--- src/rtl/core_pkg.sv ---
// Shared types for the memory-access stage: FSM states, branch and
// writeback-source codes, and the latched control bundle.
package core_pkg;

    typedef enum logic [2:0] {
        ST_IDLE,
        ST_STORE,
        ST_LOAD_WAIT,
        ST_UART_WAIT,
        ST_DONE
    } state_t;

    typedef enum logic [1:0] {
        BR_COND = 2'b00,
        BR_J    = 2'b01,
        BR_JR   = 2'b10,
        BR_NONE = 2'b11
    } branch_t;

    typedef enum logic [1:0] {
        WB_RESULT = 2'b00,
        WB_MEM    = 2'b01,
        WB_LINK   = 2'b10,
        WB_ALT    = 2'b11
    } wb_src_t;

    typedef enum logic [1:0] {
        OP_ALU,
        OP_STORE,
        OP_LOAD,
        OP_UART
    } op_t;

    typedef struct packed {
        logic    aorf;
        logic    reg_write;
        wb_src_t mem_to_reg;
        branch_t branch;
        op_t     op;
    } ctrl_t;

    // UART read wins over store, store wins over load
    function automatic op_t op_select(
        input logic uart,
        input logic mem_write,
        input logic mem_read
    );
        if (uart)
            return OP_UART;
        else if (mem_write)
            return OP_STORE;
        else if (mem_read)
            return OP_LOAD;
        else
            return OP_ALU;
    endfunction

endpackage

--- src/rtl/branch_resolve.sv ---
// Combinational branch/jump resolution for the memory-access stage.
// Produces the redirect decision and target pc.
module branch_resolve
    import core_pkg::*;
#(
    parameter int INST_MEM_WIDTH = 5
) (
    input  branch_t                   branch,
    input  logic [31:0]               result,
    input  logic [INST_MEM_WIDTH-1:0] pc2,
    input  logic [INST_MEM_WIDTH-1:0] inst_index,
    output logic                      taken,
    output logic [INST_MEM_WIDTH-1:0] target
);

    logic unused_hi;
    assign unused_hi = ^result[31:INST_MEM_WIDTH];

    always_comb begin
        taken  = 1'b0;
        target = '0;
        unique case (branch)
            BR_COND: begin
                taken  = result[0];
                target = pc2;
            end
            BR_J: begin
                taken  = 1'b1;
                target = inst_index;
            end
            BR_JR: begin
                taken  = 1'b1;
                target = result[INST_MEM_WIDTH-1:0];
            end
            default: begin
                taken  = 1'b0;
                target = '0;
            end
        endcase
    end

endmodule

--- src/rtl/mem_access.sv ---
// Memory-access stage: data-memory load/store, UART receive read,
// branch resolution and a single writeback beat per instruction.
module mem_access
    import core_pkg::*;
#(
    parameter int INST_MEM_WIDTH = 5,
    parameter int DATA_MEM_WIDTH = 10,
    parameter int DMEM_LATENCY   = 2
) (
    input  logic                      CLK,
    input  logic                      reset,
    input  logic                      distinct,
    input  logic                      valid,
    input  logic                      AorF,
    input  logic                      RegWrite,
    input  logic [1:0]                MemtoReg,
    input  logic [1:0]                Branch,
    input  logic                      MemWrite,
    input  logic                      MemRead,
    input  logic                      UARTtoReg,
    input  logic [31:0]               register_data,
    input  logic [31:0]               result,
    input  logic [4:0]                rdist,
    input  logic [25:0]               inst_index,
    input  logic [INST_MEM_WIDTH-1:0] pc1,
    input  logic [INST_MEM_WIDTH-1:0] pc2,
    output logic                      dmem_en,
    output logic                      dmem_we,
    output logic [DATA_MEM_WIDTH-1:0] dmem_addr,
    output logic [31:0]               dmem_wdata,
    input  logic [31:0]               dmem_rdata,
    input  logic                      uart_rvalid,
    input  logic [7:0]                uart_rdata,
    output logic                      uart_rready,
    output logic                      busy,
    output logic                      wb_valid,
    output logic                      wb_RegWrite,
    output logic                      wb_AorF,
    output logic [4:0]                wb_rdist,
    output logic [31:0]               wb_data,
    output logic                      branch_taken,
    output logic [INST_MEM_WIDTH-1:0] branch_target
);

    localparam int CW = $clog2(DMEM_LATENCY + 1);
    localparam logic [CW-1:0] CNT_LAST = CW'(DMEM_LATENCY);

    state_t                    state_q;
    state_t                    state_d;
    ctrl_t                     ctrl_q;
    logic [31:0]               result_q;
    logic [31:0]               store_q;
    logic [31:0]               rdata_q;
    logic [4:0]                rdist_q;
    logic [INST_MEM_WIDTH-1:0] pc1_q;
    logic [INST_MEM_WIDTH-1:0] pc2_q;
    logic [INST_MEM_WIDTH-1:0] jidx_q;
    logic [CW-1:0]             cnt_q;
    logic                      accept;
    logic                      done;
    logic                      taken;
    logic [INST_MEM_WIDTH-1:0] target;
    logic                      unused_idx;

    assign unused_idx = ^inst_index[25:INST_MEM_WIDTH];

    assign accept = distinct && valid && (state_q == ST_IDLE);
    assign done   = (state_q == ST_DONE);

    always_ff @(posedge CLK) begin
        if (reset) begin
            state_q  <= ST_IDLE;
            ctrl_q   <= '0;
            result_q <= '0;
            store_q  <= '0;
            rdata_q  <= '0;
            rdist_q  <= '0;
            pc1_q    <= '0;
            pc2_q    <= '0;
            jidx_q   <= '0;
            cnt_q    <= '0;
        end else begin
            state_q <= state_d;
            if (accept) begin
                ctrl_q.aorf       <= AorF;
                ctrl_q.reg_write  <= RegWrite;
                ctrl_q.mem_to_reg <= wb_src_t'(MemtoReg);
                ctrl_q.branch     <= branch_t'(Branch);
                ctrl_q.op         <= op_select(UARTtoReg, MemWrite, MemRead);
                result_q <= result;
                store_q  <= register_data;
                rdist_q  <= rdist;
                pc1_q    <= pc1;
                pc2_q    <= pc2;
                jidx_q   <= inst_index[INST_MEM_WIDTH-1:0];
                cnt_q    <= '0;
            end
            // cnt_q == 0 is the issue cycle; data lands DMEM_LATENCY later
            if (state_q == ST_LOAD_WAIT) begin
                cnt_q <= cnt_q + 1'b1;
                if (cnt_q == CNT_LAST)
                    rdata_q <= dmem_rdata;
            end
            if (state_q == ST_UART_WAIT && uart_rvalid)
                rdata_q <= {24'b0, uart_rdata};
        end
    end

    always_comb begin
        state_d     = state_q;
        dmem_en     = 1'b0;
        dmem_we     = 1'b0;
        uart_rready = 1'b0;
        unique case (state_q)
            ST_IDLE: begin
                if (accept) begin
                    unique case (op_select(UARTtoReg, MemWrite, MemRead))
                        OP_UART:  state_d = ST_UART_WAIT;
                        OP_STORE: state_d = ST_STORE;
                        OP_LOAD:  state_d = ST_LOAD_WAIT;
                        default:  state_d = ST_DONE;
                    endcase
                end
            end
            ST_STORE: begin
                dmem_en = 1'b1;
                dmem_we = 1'b1;
                state_d = ST_DONE;
            end
            ST_LOAD_WAIT: begin
                dmem_en = (cnt_q == '0);
                if (cnt_q == CNT_LAST)
                    state_d = ST_DONE;
            end
            ST_UART_WAIT: begin
                uart_rready = 1'b1;
                if (uart_rvalid)
                    state_d = ST_DONE;
            end
            ST_DONE: state_d = ST_IDLE;
            default: state_d = ST_IDLE;
        endcase
    end

    branch_resolve #(
        .INST_MEM_WIDTH(INST_MEM_WIDTH)
    ) u_branch (
        .branch    (ctrl_q.branch),
        .result    (result_q),
        .pc2       (pc2_q),
        .inst_index(jidx_q),
        .taken     (taken),
        .target    (target)
    );

    always_comb begin
        wb_data = '0;
        if (done) begin
            if (ctrl_q.op == OP_UART) begin
                wb_data = rdata_q;
            end else begin
                unique case (ctrl_q.mem_to_reg)
                    WB_MEM:  wb_data = rdata_q;
                    WB_LINK: wb_data = {{(32-INST_MEM_WIDTH){1'b0}}, pc1_q};
                    default: wb_data = result_q;
                endcase
            end
        end
    end

    assign busy          = (state_q != ST_IDLE);
    assign wb_valid      = done;
    assign wb_RegWrite   = done && ctrl_q.reg_write;
    assign wb_AorF       = done && ctrl_q.aorf;
    assign wb_rdist      = done ? rdist_q : 5'd0;
    assign branch_taken  = done && taken;
    assign branch_target = (done && taken) ? target : '0;
    assign dmem_addr     = result_q[DATA_MEM_WIDTH-1:0];
    assign dmem_wdata    = store_q;

endmodule
--- config.mk ---
export PLATFORM = asap7
export DESIGN_NAME = mem_access
export DESIGN_NICKNAME = d
export VERILOG_FILES = /design/src/rtl/core_pkg.sv /design/src/rtl/branch_resolve.sv /design/src/rtl/mem_access.sv
export SDC_FILE = /design/constraint.sdc
export NUM_CORES = 1
export LEC_CHECK = 0
export BUFFER_PORTS_ARGS = -buffer_cell BUFx2_ASAP7_75t_R
export CAP_MARGIN = 20
export CORE_ASPECT_RATIO = 0.9
export CORE_MARGIN = 1
export CORE_UTILIZATION = 55
export CORNER = TC
export DETAILED_ROUTE_END_ITERATION = 10
export PLACE_DENSITY = 0.95
export SLEW_MARGIN = 0
export SYNTH_ARGS = -nofsm -noshare
export SYNTH_HDL_FRONTEND = slang
export SYNTH_SLANG_ARGS = --single-unit
--- constraint.sdc ---
# times in ps, capacitances in fF
create_clock -name CLK -period 725 [get_ports CLK]
set_input_delay 36.25 -clock CLK [delete_from_list [all_inputs] [get_ports CLK]]
set_output_delay 36.25 -clock CLK [all_outputs]
set_load 1 [all_outputs]
=== After elaboration in Yosys (flattened, before gate mapping) ===
Index checks and enable logic that the tools add are counted.

* Register bits: 129
* Word-level logic and storage cells: 75

* Add/subtract/negate cells: 1
* Eq/ne operators: 16
* Mux-type cells: 25
* Reductions and logical operators: 18

{| class="wikitable"
|+ Operators with widths
! kind !! count
|-
| two-way mux 32 bit || 2
|-
| one-hot mux 32 bit (2 select lines) || 1
|-
| two-way mux 8 bit || 3
|-
| one-hot mux 5 bit (3 select lines) || 1
|-
| two-way mux 2 bit || 7
|-
| == test 2 bit, second input constant || 6
|-
| one-hot mux 3 bit (4 select lines) || 1
|-
| two-way mux 5 bit || 2
|-
| two-way mux 3 bit || 3
|-
| one-hot mux 3 bit (3 select lines) || 1
|-
| == test 2 x 1 -> 1 bit, second input constant || 3
|-
| == test 3 x 2 -> 1 bit, second input constant || 2
|-
| logical AND 1 bit || 6
|-
| nonzero test 2 bit || 3
|-
| logical NOT 2 bit || 2
|-
| inequality test 2 bit, second input constant || 2
|-
| one-hot mux 1 bit (2 select lines) || 2
|-
| AND reduction 2 bit || 2
|-
| OR reduction 2 bit || 2
|-
| == test 3 x 1 -> 1 bit, second input constant || 1
|-
| == test 3 bit, second input constant || 1
|-
| logical NOT 3 bit || 1
|-
| AND reduction 3 bit || 1
|-
| nonzero test 3 bit || 1
|-
| other kinds (3) || 4
|}

=== Depth between registers and ports, before layout ===
Gate-level depths: netlist of run 1.

* Depth in word-level cells: 9
* Gate-level depth with buffers: 6
* Depth with buffers taken out: 5

=== By module ===
Synthesis of run 1 repeated with hierarchy kept, for this count alone.

* Cells, all modules: 686
* Area total of the unflattened synthesis: 88.778 µm²

{| class="wikitable"
|+ Modules (own cells, without submodules)
! module !! times used !! cells each !! area an instance (µm²) !! seq. area each (µm²)
|-
| mem_access || 1 || 666 || 86.766 || 37.616
|-
| branch_resolve || 1 || 20 || 2.012 || 0.000
|}

=== Worst setup path before layout of run 1 ===
No wires, ideal clock.

* Kind: reg-to-output
* Start point: reg ctrl_q[4] (netlist name)
* End point: out wb_data[0]
* Data arrival time: 225.3 ps
* Data required time: 688.8 ps
* Setup slack: 463.5 ps
* Stages on the path, launching flop included: 7
* Path buffers: 2
* Path through: DFFHQNx1 > XOR2x2 > OR2x2 > BUFx2 > BUFx3 > OA222x2 > NOR2x1

* Word-level cells in the longest chain between the ends: 4

{| class="wikitable"
|+ RTL lines
! element !! line !! RTL
|-
| start: declaration || mem_access.sv:50 || <nowiki>ctrl_t ctrl_q;</nowiki>
|-
| == test 2 bit or == test 2 x 1 -> 1 bit (tied branches) || mem_access.sv:162 || <nowiki>unique case (ctrl_q.mem_to_reg)</nowiki>
|-
| one-hot mux 32 bit (2 select lines) * || mem_access.sv:162 ||
|-
| two-way mux 32 bit * || mem_access.sv:159 || <nowiki>if (ctrl_q.op == OP_UART) begin</nowiki>
|-
| two-way mux 32 bit * || mem_access.sv:158 || <nowiki>if (done) begin</nowiki>
|-
| end: declaration || mem_access.sv:40 || <nowiki>output logic [31:0] wb_data,</nowiki>
|}

Every way passes the cells marked *; elsewhere a longest branch is shown, timed or not.

=== Final worst setup path of run 1 ===
* Start point: reg state_q[0]
* End point: out branch_target[2]

* Word-level cells in the longest chain between the ends: 3

{| class="wikitable"
|+ RTL lines
! element !! line !! RTL
|-
| start: declaration || mem_access.sv:48 || <nowiki>state_t state_q;</nowiki>
|-
| start signal: assignment || mem_access.sv:83 || <nowiki>state_q <= state_d;</nowiki>
|-
| == test 3 bit || mem_access.sv:68 || <nowiki>assign done = (state_q == ST_DONE);</nowiki>
|-
| logical AND 1 bit || mem_access.sv:177 || <nowiki>assign branch_target = (done && taken) ? target : '0;</nowiki>
|-
| two-way mux 5 bit || mem_access.sv:177 ||
|-
| end: declaration || mem_access.sv:42 || <nowiki>output logic [INST_MEM_WIDTH-1:0] branch_target</nowiki>
|}

No other way between the ends.

==> results of run 1 <==
logic make-up after synthesis:
family	share of synthesized area, %
buffers and inverters	9.42
DFF	43.3
xor gates and xnor gates	0.185
AOI/OAI and AO/OA	26.2
and+or+nand+nor	20.8
critical path, stage by stage (launching register included):
cell      delay, ps
DFFHQNx1         74
INVx2            31
OR3x1            79
INVx1           119
OA211x2          95
OA21x2           25
BUFx2            20
flip-flops by register name (all words and copies together) (netlist names):
register / flops
result_q: 32
state_q: 3
pc2_q: 5
pc1_q: 5
rdist_q: 5
cnt_q: 2
ctrl_q: 8
jidx_q: 5
rdata_q: 32
dmem_wdata: 32
how the worst max path moves through the flow:
stage,from,to
floorplan,ctrl_q[4],wb_data[0]
global placement,state_q[0],branch_target[4]
detailed placement,state_q[0],branch_target[4]
CTS,state_q[0],branch_target[4]
global route,state_q[0],branch_target[2]
finish,state_q[0],branch_target[2]
report_power, final:
| part | total, mW | internal, mW | switching [mW] |
|---|---|---|---|
| clock | 0.283 | 0.196 | 0.0868 |
| combinational | 0.125 | 0.0702 | 0.0552 |
| sequential | 0.244 | 0.233 | 0.0112 |
| total | 0.653 | 0.499 | 0.153 |
per-layer routing:
metal	share of wire [%]	wire length, um
M2	32	810
M4	12	292
M5	6.5	164
M3	49	1240
M6	0	0
M7	0	0
placed cells by master (no fill, tap or decap), types with 2 or more instances in the layout:
cell | Yosys | final
INVx2 | 2 | 3
OAI22x1 | 29 | 29
OA211x2 | 123 | 123
OR4x1 | 2 | 2
DFFHQNx1 | 129 | 129
AO21x1 | 4 | 4
AND4x1 | 6 | 6
AO32x1 | 2 | 2
BUFx24 | 0 | 5
OA21x2 | 9 | 9
OA222x2 | 3 | 3
AOI22x1 | 6 | 6
AND3x1 | 9 | 9
NOR2x1 | 14 | 14
AOI21x1 | 9 | 9
OR3x1 | 11 | 11
NAND2x1 | 76 | 76
BUFx2 | 41 | 463
INVx1 | 62 | 61
BUFx4f | 0 | 2
OR2x2 | 53 | 53
AND2x2 | 28 | 28
BUFx10 | 0 | 20
area by class of cell:
cell class	count	area, sq um	area share, %
timing repair buffer	463	33.8	27.1
tap	86	2.51	2.01
clock inverter	1	0.0729	0.0585
inverter	64	2.84	2.28
sequential	129	37.6	30.2
multi-input combinational	390	41.0	32.9
clock buffer	30	6.75	5.42
==> results_dict.tcl, run 1 <==
set metrics [dict create \
    grt_use_m3_pct 25.2 \
    synth_area_per_cell_sq_um 0.134 \
    p_leak_nw 120 \
    syn_to_final_growth_pct 43.6 \
    yosysSeqAreaShare_pct 43.3 \
    grt_pass1_vias 7240 \
    slew_headroom_pct 2.87 \
    die_area_sq_um 212 \
    grt.m4_usage_pct 5.56 \
    grt-busiest-layer "M2" \
    ys_warn_count 1 \
    yosysTopAreaCellShare_pct 43.3 \
    drc 0 \
    min_to "dmem_wdata[30]" \
    min_from "register_data[30]" \
    numCtsBuffers 17 \
    grt_use_m2_pct 27.9 \
    cts.sinks 129 \
    finalInstanceArea_sq_um 125 \
    arrival_ps 531 \
    synth_common_cells "129 x DFFHQNx1, 123 x OA211x2, 76 x NAND2x1" \
    cts_repair_resize_count 0 \
    worst-r2r-setup-slack_ps 347 \
    reg2reg_from "state_q[0]" \
    hold_depth 3 \
    port-buffer-count 229 \
    fin_skew_ps 4.71 \
    drive_gt1_share_pct 66.5 \
    setup_viol 0 \
    async_flop_share_pct 0 \
    fillerInstances 583 \
    ys_seq_elements 129 \
    rsz0062_at_grt "false" \
    critPathRequiredTime_ps 689 \
    place.gp.congestion 0.548 \
    netlist_top_cells_area "DFFHQNx1 43%, OA211x2 17%, NAND2x1 7.7%" \
    slew_viol_final 0 \
    ys.flop_type "DFFHQNx1" \
    core-area_sq_um 153 \
    place.detailed.hpwl_um 1420 \
    fin_ws_ps 158 \
    reg2reg_depth 4 \
    cts_setup_buffers 0 \
    holdWs_ps 4.29 \
    hold_viol_final 0 \
    die_w_um 15.2 \
    syn_nets 808 \
    final_cells 1163 \
    layout.nets 1224 \
    yosysTopAreaCell "DFFHQNx1" \
    synth_most_common_cell "DFFHQNx1" \
    drt.antenna.violating_nets 0 \
    cp-start-kind "flop" \
    first_pass_iters 4 \
    num_rows 43 \
    cts_buffer_depth 2 \
    maxCapViolations 0 \
    viasPerCell 6.88 \
    ir_worst_vdd_mv 2.78 \
    cts.hold.buffers_added 147 \
    period_share_pct 78.2 \
    cp_max_fo 31 \
    placedCellCount 900 \
    crit_type "flop to primary output" \
    diodes 0 \
    status "finished clean" \
    dp_slack_ps 244 \
    clk_pin_slew_worst_paths_ps 15 \
    wl_per_cell_um 2.16 \
    fp.dieH_um 13.9 \
    fin_tns_setup_ps 0 \
    r2r_end "rdata_q[18]" \
    hold_path_class "primary input to flop" \
    yosys.cell_types.count 28 \
    worst-slew-pin-transition_ps 311 \
    period_needed_ps 567 \
    wirelength_um 2510 \
    vias 8004 \
    fmax_ghz 1.76 \
    drtIter0Drc 241 \
    gr-total-overflow 0 \
    grtUsageTotal_pct 13.1 \
    dpl_cell_area_sq_um 101 \
    fin_util_pct 81.5 \
    end_kind "primary output" \
    syn-cell-area_sq_um 86.8 \
    cts_root_buf "BUFx4" \
    power_uw 653 \
    cts_tree "done" \
    clkLatencyLatePin_ps 82 \
    grt_pass1_wl_um 3550 \
    syn_inst 649 \
    initial_utilization_pct 56.8 \
    htree_num_levels 4 \
    p_per_area_mw_per_mm2 5240 \
    grt_start_max_net_pins 133 \
    ios 251 \
]
No activity file was read; power rests on OpenSTA's default activity.
==> run 2, diff against run 1 <==
CORE_UTILIZATION = 51   (was 55)
PLACE_DENSITY = 0.94   (was 0.95)
clock period = 550 ps   (was 725 ps; I/O delays follow)
==> run 2 against run 1 <==
Effect of this change: die area rose by 6.8%; critical endpoint is now branch_target[4]; sequential power rose by 32%; cell count rose by 4.2%; global-route usage fell by 0.35 points; wire length rose by 3.4%; sequential share of layout area fell by 0.68 points.
==> results_dict.tcl, run 2 (synthesis results as in run 1) <==
set metrics [dict create \
    port-buffer-count 229 \
    worst-slew-pin-transition_ps 213 \
    arrival_ps 428 \
    period_share_pct 82.8 \
    reg2reg_from "state_q[2]" \
    end_kind "primary output" \
    path_delay_family "buffers and inverters" \
    fin_util_pct 76.5 \
    cts_repair_resize_count 0 \
    placedCellCount 908 \
    cts_root_buf "BUFx4" \
    wirelength_um 2600 \
    gr-total-overflow 0 \
    fillerInstances 631 \
    clkLatencyLatePin_ps 83 \
    switching_share_pct 25.7 \
    final_cells 1212 \
    max_stage_delay_ps 75 \
    cts_tree "done" \
    htree_num_levels 4 \
    switchingPower_uw 212 \
    min_from "dmem_rdata[5]" \
    wl_per_cell_um 2.14 \
    numCtsBuffers 17 \
    first_pass_iters 4 \
    syn_to_final_growth_pct 46.9 \
    core-area_sq_um 167 \
    grt_pass1_wl_um 3710 \
    min_to "rdata_q[5]" \
    clkPwrFrac_pct 40.4 \
    fmax_ghz 2.20 \
    fin_skew_ps 4.72 \
    place.detailed.hpwl_um 1420 \
    crit_chain "INVx2 > OR3x1 > BUFx3 > INVx1 > OA211x2 > OA21x2 > BUFx2" \
    p_seq_share_pct 38.9 \
    initial_utilization_pct 52.1 \
    status "finished clean" \
    crit_type "flop to primary output" \
    cts_buffer_depth 2 \
    fin_tns_setup_ps 0 \
    reg2reg_depth 5 \
    worst-r2r-setup-slack_ps 145 \
    grt_pass1_vias 7610 \
    cp_max_fo 15 \
    r2r_end "pc2_q[0]" \
    cp-start-kind "flop" \
    path_buf_inv 4 \
    period_needed_ps 455 \
    setup_viol 0 \
    drc 0 \
    final_common_cell "BUFx2" \
    die_area_sq_um 226 \
    cp_slowest_cell "DFFHQNx1" \
    clk_pin_slew_worst_paths_ps 15 \
    holdWs_ps 2.83 \
    ios 251 \
    drtIter0Drc 249 \
    ir_worst_vdd_mv 2.73 \
    p_comb_share_pct 20.7 \
    diodes 0 \
    slew_viol_final 0 \
    grt_start_max_net_pins 114 \
    grtUsageTotal_pct 12.8 \
    layout.nets 1268 \
    num_rows 45 \
    cts.sinks 129 \
    hold_viol_final 0 \
    slew_headroom_pct 33.4 \
    die_w_um 15.8 \
    place.gp.congestion 0.568 \
    viasPerCell 6.89 \
    p_int_uw 615 \
    fp.dieH_um 14.4 \
    vias 8354 \
    rsz0062_at_grt "false" \
    final_cell_mix "502 x BUFx2, 129 x DFFHQNx1, 123 x OA211x2, 76 x NAND2x1, 61 x INVx1" \
    drt.antenna.violating_nets 0 \
    hold_depth 5 \
    p_per_area_mw_per_mm2 6490 \
    drive_gt1_share_pct 67.8 \
    hold_path_class "primary input to flop" \
    maxCapViolations 0 \
    critPathRequiredTime_ps 523 \
    p_leak_nw 123 \
]
==> run 2: cell types whose count changed in the layout (fill, tap and decap cells not counted), sizes merged <==
cell  delta
BUF     +39
INV      +6
==> run 2: area by class of cell <==
| cell class | count | area, sq um | share of cell area (%) |
|---|---|---|---|
| timing repair buffer | 507 | 37.4 | 29.3 |
| multi-input combinational | 390 | 41.0 | 32.2 |
| inverter | 64 | 2.84 | 2.23 |
| tap | 90 | 2.62 | 2.06 |
| clock inverter | 7 | 0.642 | 0.503 |
| sequential | 129 | 37.6 | 29.5 |
| clock buffer | 25 | 5.39 | 4.23 |
==> run 2: worst max-delay path by stage <==
stage,to,slack (ps),cells after the start,startpoint
after CTS,branch_target[4],101,7,state_q[0]
final,branch_target[4],95,7,state_q[0]
after global routing,branch_target[4],77,7,state_q[0]
after global placement,wb_data[8],191,7,state_q[0]
after floorplan,wb_data[0],297,6,ctrl_q[4]
after detailed placement,result_q[18],187,5,state_q[2]
==> run 2: power groups by stage <==
stage | Sequential (mW) | Combinational [mW] | Clock, mW
finish | 0.322 | 0.172 | 0.334
detailed placement | 0.330 | 0.135 | 0
floorplan | 0.326 | 0.106 | 0
CTS | 0.321 | 0.157 | 0.333
global route | 0.322 | 0.178 | 0.344
global placement | 0.329 | 0.134 | 0
==> run 2: worst min-delay path, delay by kind of cell <==
family / cells / cell delay (ps)
buf+inv: 3 / 52
compound gates: 2 / 19
==> run 2: per-layer routing <==
metal / global-route usage, % / wire length [um]
M7: 0 / 0
M6: 0 / 0
M5: 5.10 / 167
M4: 4.87 / 319
M3: 26.2 / 1290
M2: 26.2 / 820
==> run 2: through the flow <==
step	power, mW	area [sq um]	setup WS [ps]
after floorplan	0.432	86.8	297
after global placement	0.463	102	191
after detailed placement	0.465	102	187
after CTS	0.812	121	101
after global routing	0.844	128	77.5
final	0.828	128	94.6
==> run 2: repair_timing <==
item / CTS / global route
hold buffers: 189 / 83
endpoints found under the hold margin: 127 / 44
setup buffers: 0 / 0
==> run 3, diff against run 2 <==
clock period = 470 ps   (was 550 ps; I/O delays follow)
==> run 3 against run 2 <==
Effect of this change: die area is the same; critical path depth decreased by 1; register-to-register slack worse by 17 ps; clock power increased by 28%; critical path type unchanged.
==> results_dict.tcl, run 3 (synthesis results as in run 1) <==
set metrics [dict create \
    diodes 0 \
    cp-start-kind "flop" \
    hold_depth 4 \
    hold_path_class "primary input to flop" \
    drc 0 \
    grt_pass1_wl_um 3820 \
    die_w_um 15.8 \
    critPathRequiredTime_ps 447 \
    worst-slew-pin-transition_ps 222 \
    gr-total-overflow 0 \
    cts.hold.buffers_added 190 \
    cts_tree "done" \
    fin_skew_ps 5.45 \
    num_rows 45 \
    ios 251 \
    drive_gt1_share_pct 68.1 \
    cts_buffer_depth 2 \
    first_pass_iters 6 \
    syn_to_final_growth_pct 48.4 \
    p_leak_nw 124 \
    fin_ws_ps 49.8 \
    ir_worst_vdd_mv 3.53 \
    dp_slack_ps 138 \
    drt.antenna.violating_nets 0 \
    p_per_area_mw_per_mm2 7810 \
    setup_viol 0 \
    clkPwrFrac_pct 42.5 \
    clk_pin_slew_worst_paths_ps 19 \
    core-area_sq_um 167 \
    fin_tns_setup_ps 0 \
    period_needed_ps 420 \
    period_share_pct 89.4 \
    grt_start_max_net_pins 90 \
    die_area_sq_um 226 \
    grtUsageTotal_pct 13.3 \
    p_int_uw 756 \
    fmax_ghz 2.38 \
    place.gp.congestion 0.565 \
    numCtsBuffers 17 \
    crit_type "flop to primary output" \
    vias 8513 \
    layout.nets 1278 \
    cts_root_buf "BUFx4" \
    final_cells 1222 \
    final_common_cell "BUFx2" \
    rsz0062_at_grt "false" \
    wirelength_um 2710 \
    place.detailed.hpwl_um 1430 \
    cts_setup_buffers 0 \
    min_from "dmem_rdata[12]" \
    arrival_ps 397 \
    slew_headroom_pct 30.8 \
    holdWs_ps 3.40 \
    drtIter0Drc 230 \
    maxCapViolations 0 \
    htree_num_levels 4 \
    initial_utilization_pct 52.1 \
    port-buffer-count 229 \
    end_kind "primary output" \
    slew_viol_final 0 \
    hold_viol_final 0 \
    switching_share_pct 25.0 \
    wl_per_cell_um 2.22 \
    cp_max_fo 21 \
    worst-r2r-setup-slack_ps 128 \
    r2r_end "result_q[30]" \
    fp.dieH_um 14.4 \
    p_seq_share_pct 37.4 \
    reg2reg_depth 5 \
    clkLatencyLatePin_ps 84 \
    cts.sinks 129 \
    placedCellCount 910 \
    reg2reg_from "state_q[2]" \
    cts_repair_resize_count 0 \
    status "finished clean" \
    switchingPower_uw 252 \
    final_cell_mix "510 x BUFx2, 129 x DFFHQNx1, 123 x OA211x2, 76 x NAND2x1, 61 x INVx1" \
    grt_pass1_vias 7694 \
    min_to "rdata_q[12]" \
    viasPerCell 6.97 \
    p_comb_share_pct 20.1 \
]
## run 3: cell types whose count changed in the layout (fill, tap and decap cells not counted), sizes merged
| cell | change |
|---|---|
| INV | -3 |
| BUF | +12 |
| CKINVDC | +1 |
## run 3: routing by layer
metal	vias up	wire length (um)	GRT usage [%]
M2	4407	806	26.3
M5	0	172	5.04
M4	168	326	5.38
M7	-	0	0
M3	768	1400	27.8
M6	0	0	0
M1	3170	-	-
## run 3: worst max path at each step
stage	startpoint	to	slack, ps	cells after the start
final	ctrl_q[4]	wb_data[28]	50	6
after global placement	ctrl_q[4]	wb_data[26]	142	6
after detailed placement	ctrl_q[4]	wb_data[21]	138	6
after global routing	ctrl_q[4]	wb_data[28]	38	6
after floorplan	state_q[0]	rdata_q[15]	220	5
after CTS	ctrl_q[4]	wb_data[26]	49	6
## run 3: power by group through the flow
stage                     Combinational, mW  Clock (mW)  Sequential, mW
after floorplan                       0.124           0           0.382
after global placement                0.157           0           0.385
after detailed placement              0.158           0           0.386
after CTS                             0.184       0.426           0.376
after global routing                  0.210       0.440           0.377
final                                 0.203       0.428           0.376
## run 3: stage by stage
| step | area, sq um | total power [mW] | util [%] |
|---|---|---|---|
| final | 129 | 1.01 | 77.3 |
| after global routing | 129 | 1.03 | 77.3 |
| after CTS | 122 | 0.985 | 73.4 |
| after detailed placement | 102 | 0.544 | 61.0 |
| after global placement | 102 | 0.542 | 61.0 |
| after floorplan | 86.8 | 0.506 | - |
## run 3: critical path: stages (launching register included)
cell,delay (ps)
DFFHQNx1,65
XOR2x2,47
OR2x2,68
BUFx3,56
OAI22x1,18
AND2x2,27
BUFx2,19
## run 3: final cells by class
class	instances	area, sq um
timing repair buffer	517	37.9
fill	655	37.8
sequential	129	37.6
clock inverter	5	0.671
clock buffer	27	6.18
tap	90	2.62
inverter	64	2.84
multi-input combinational	390	41.0
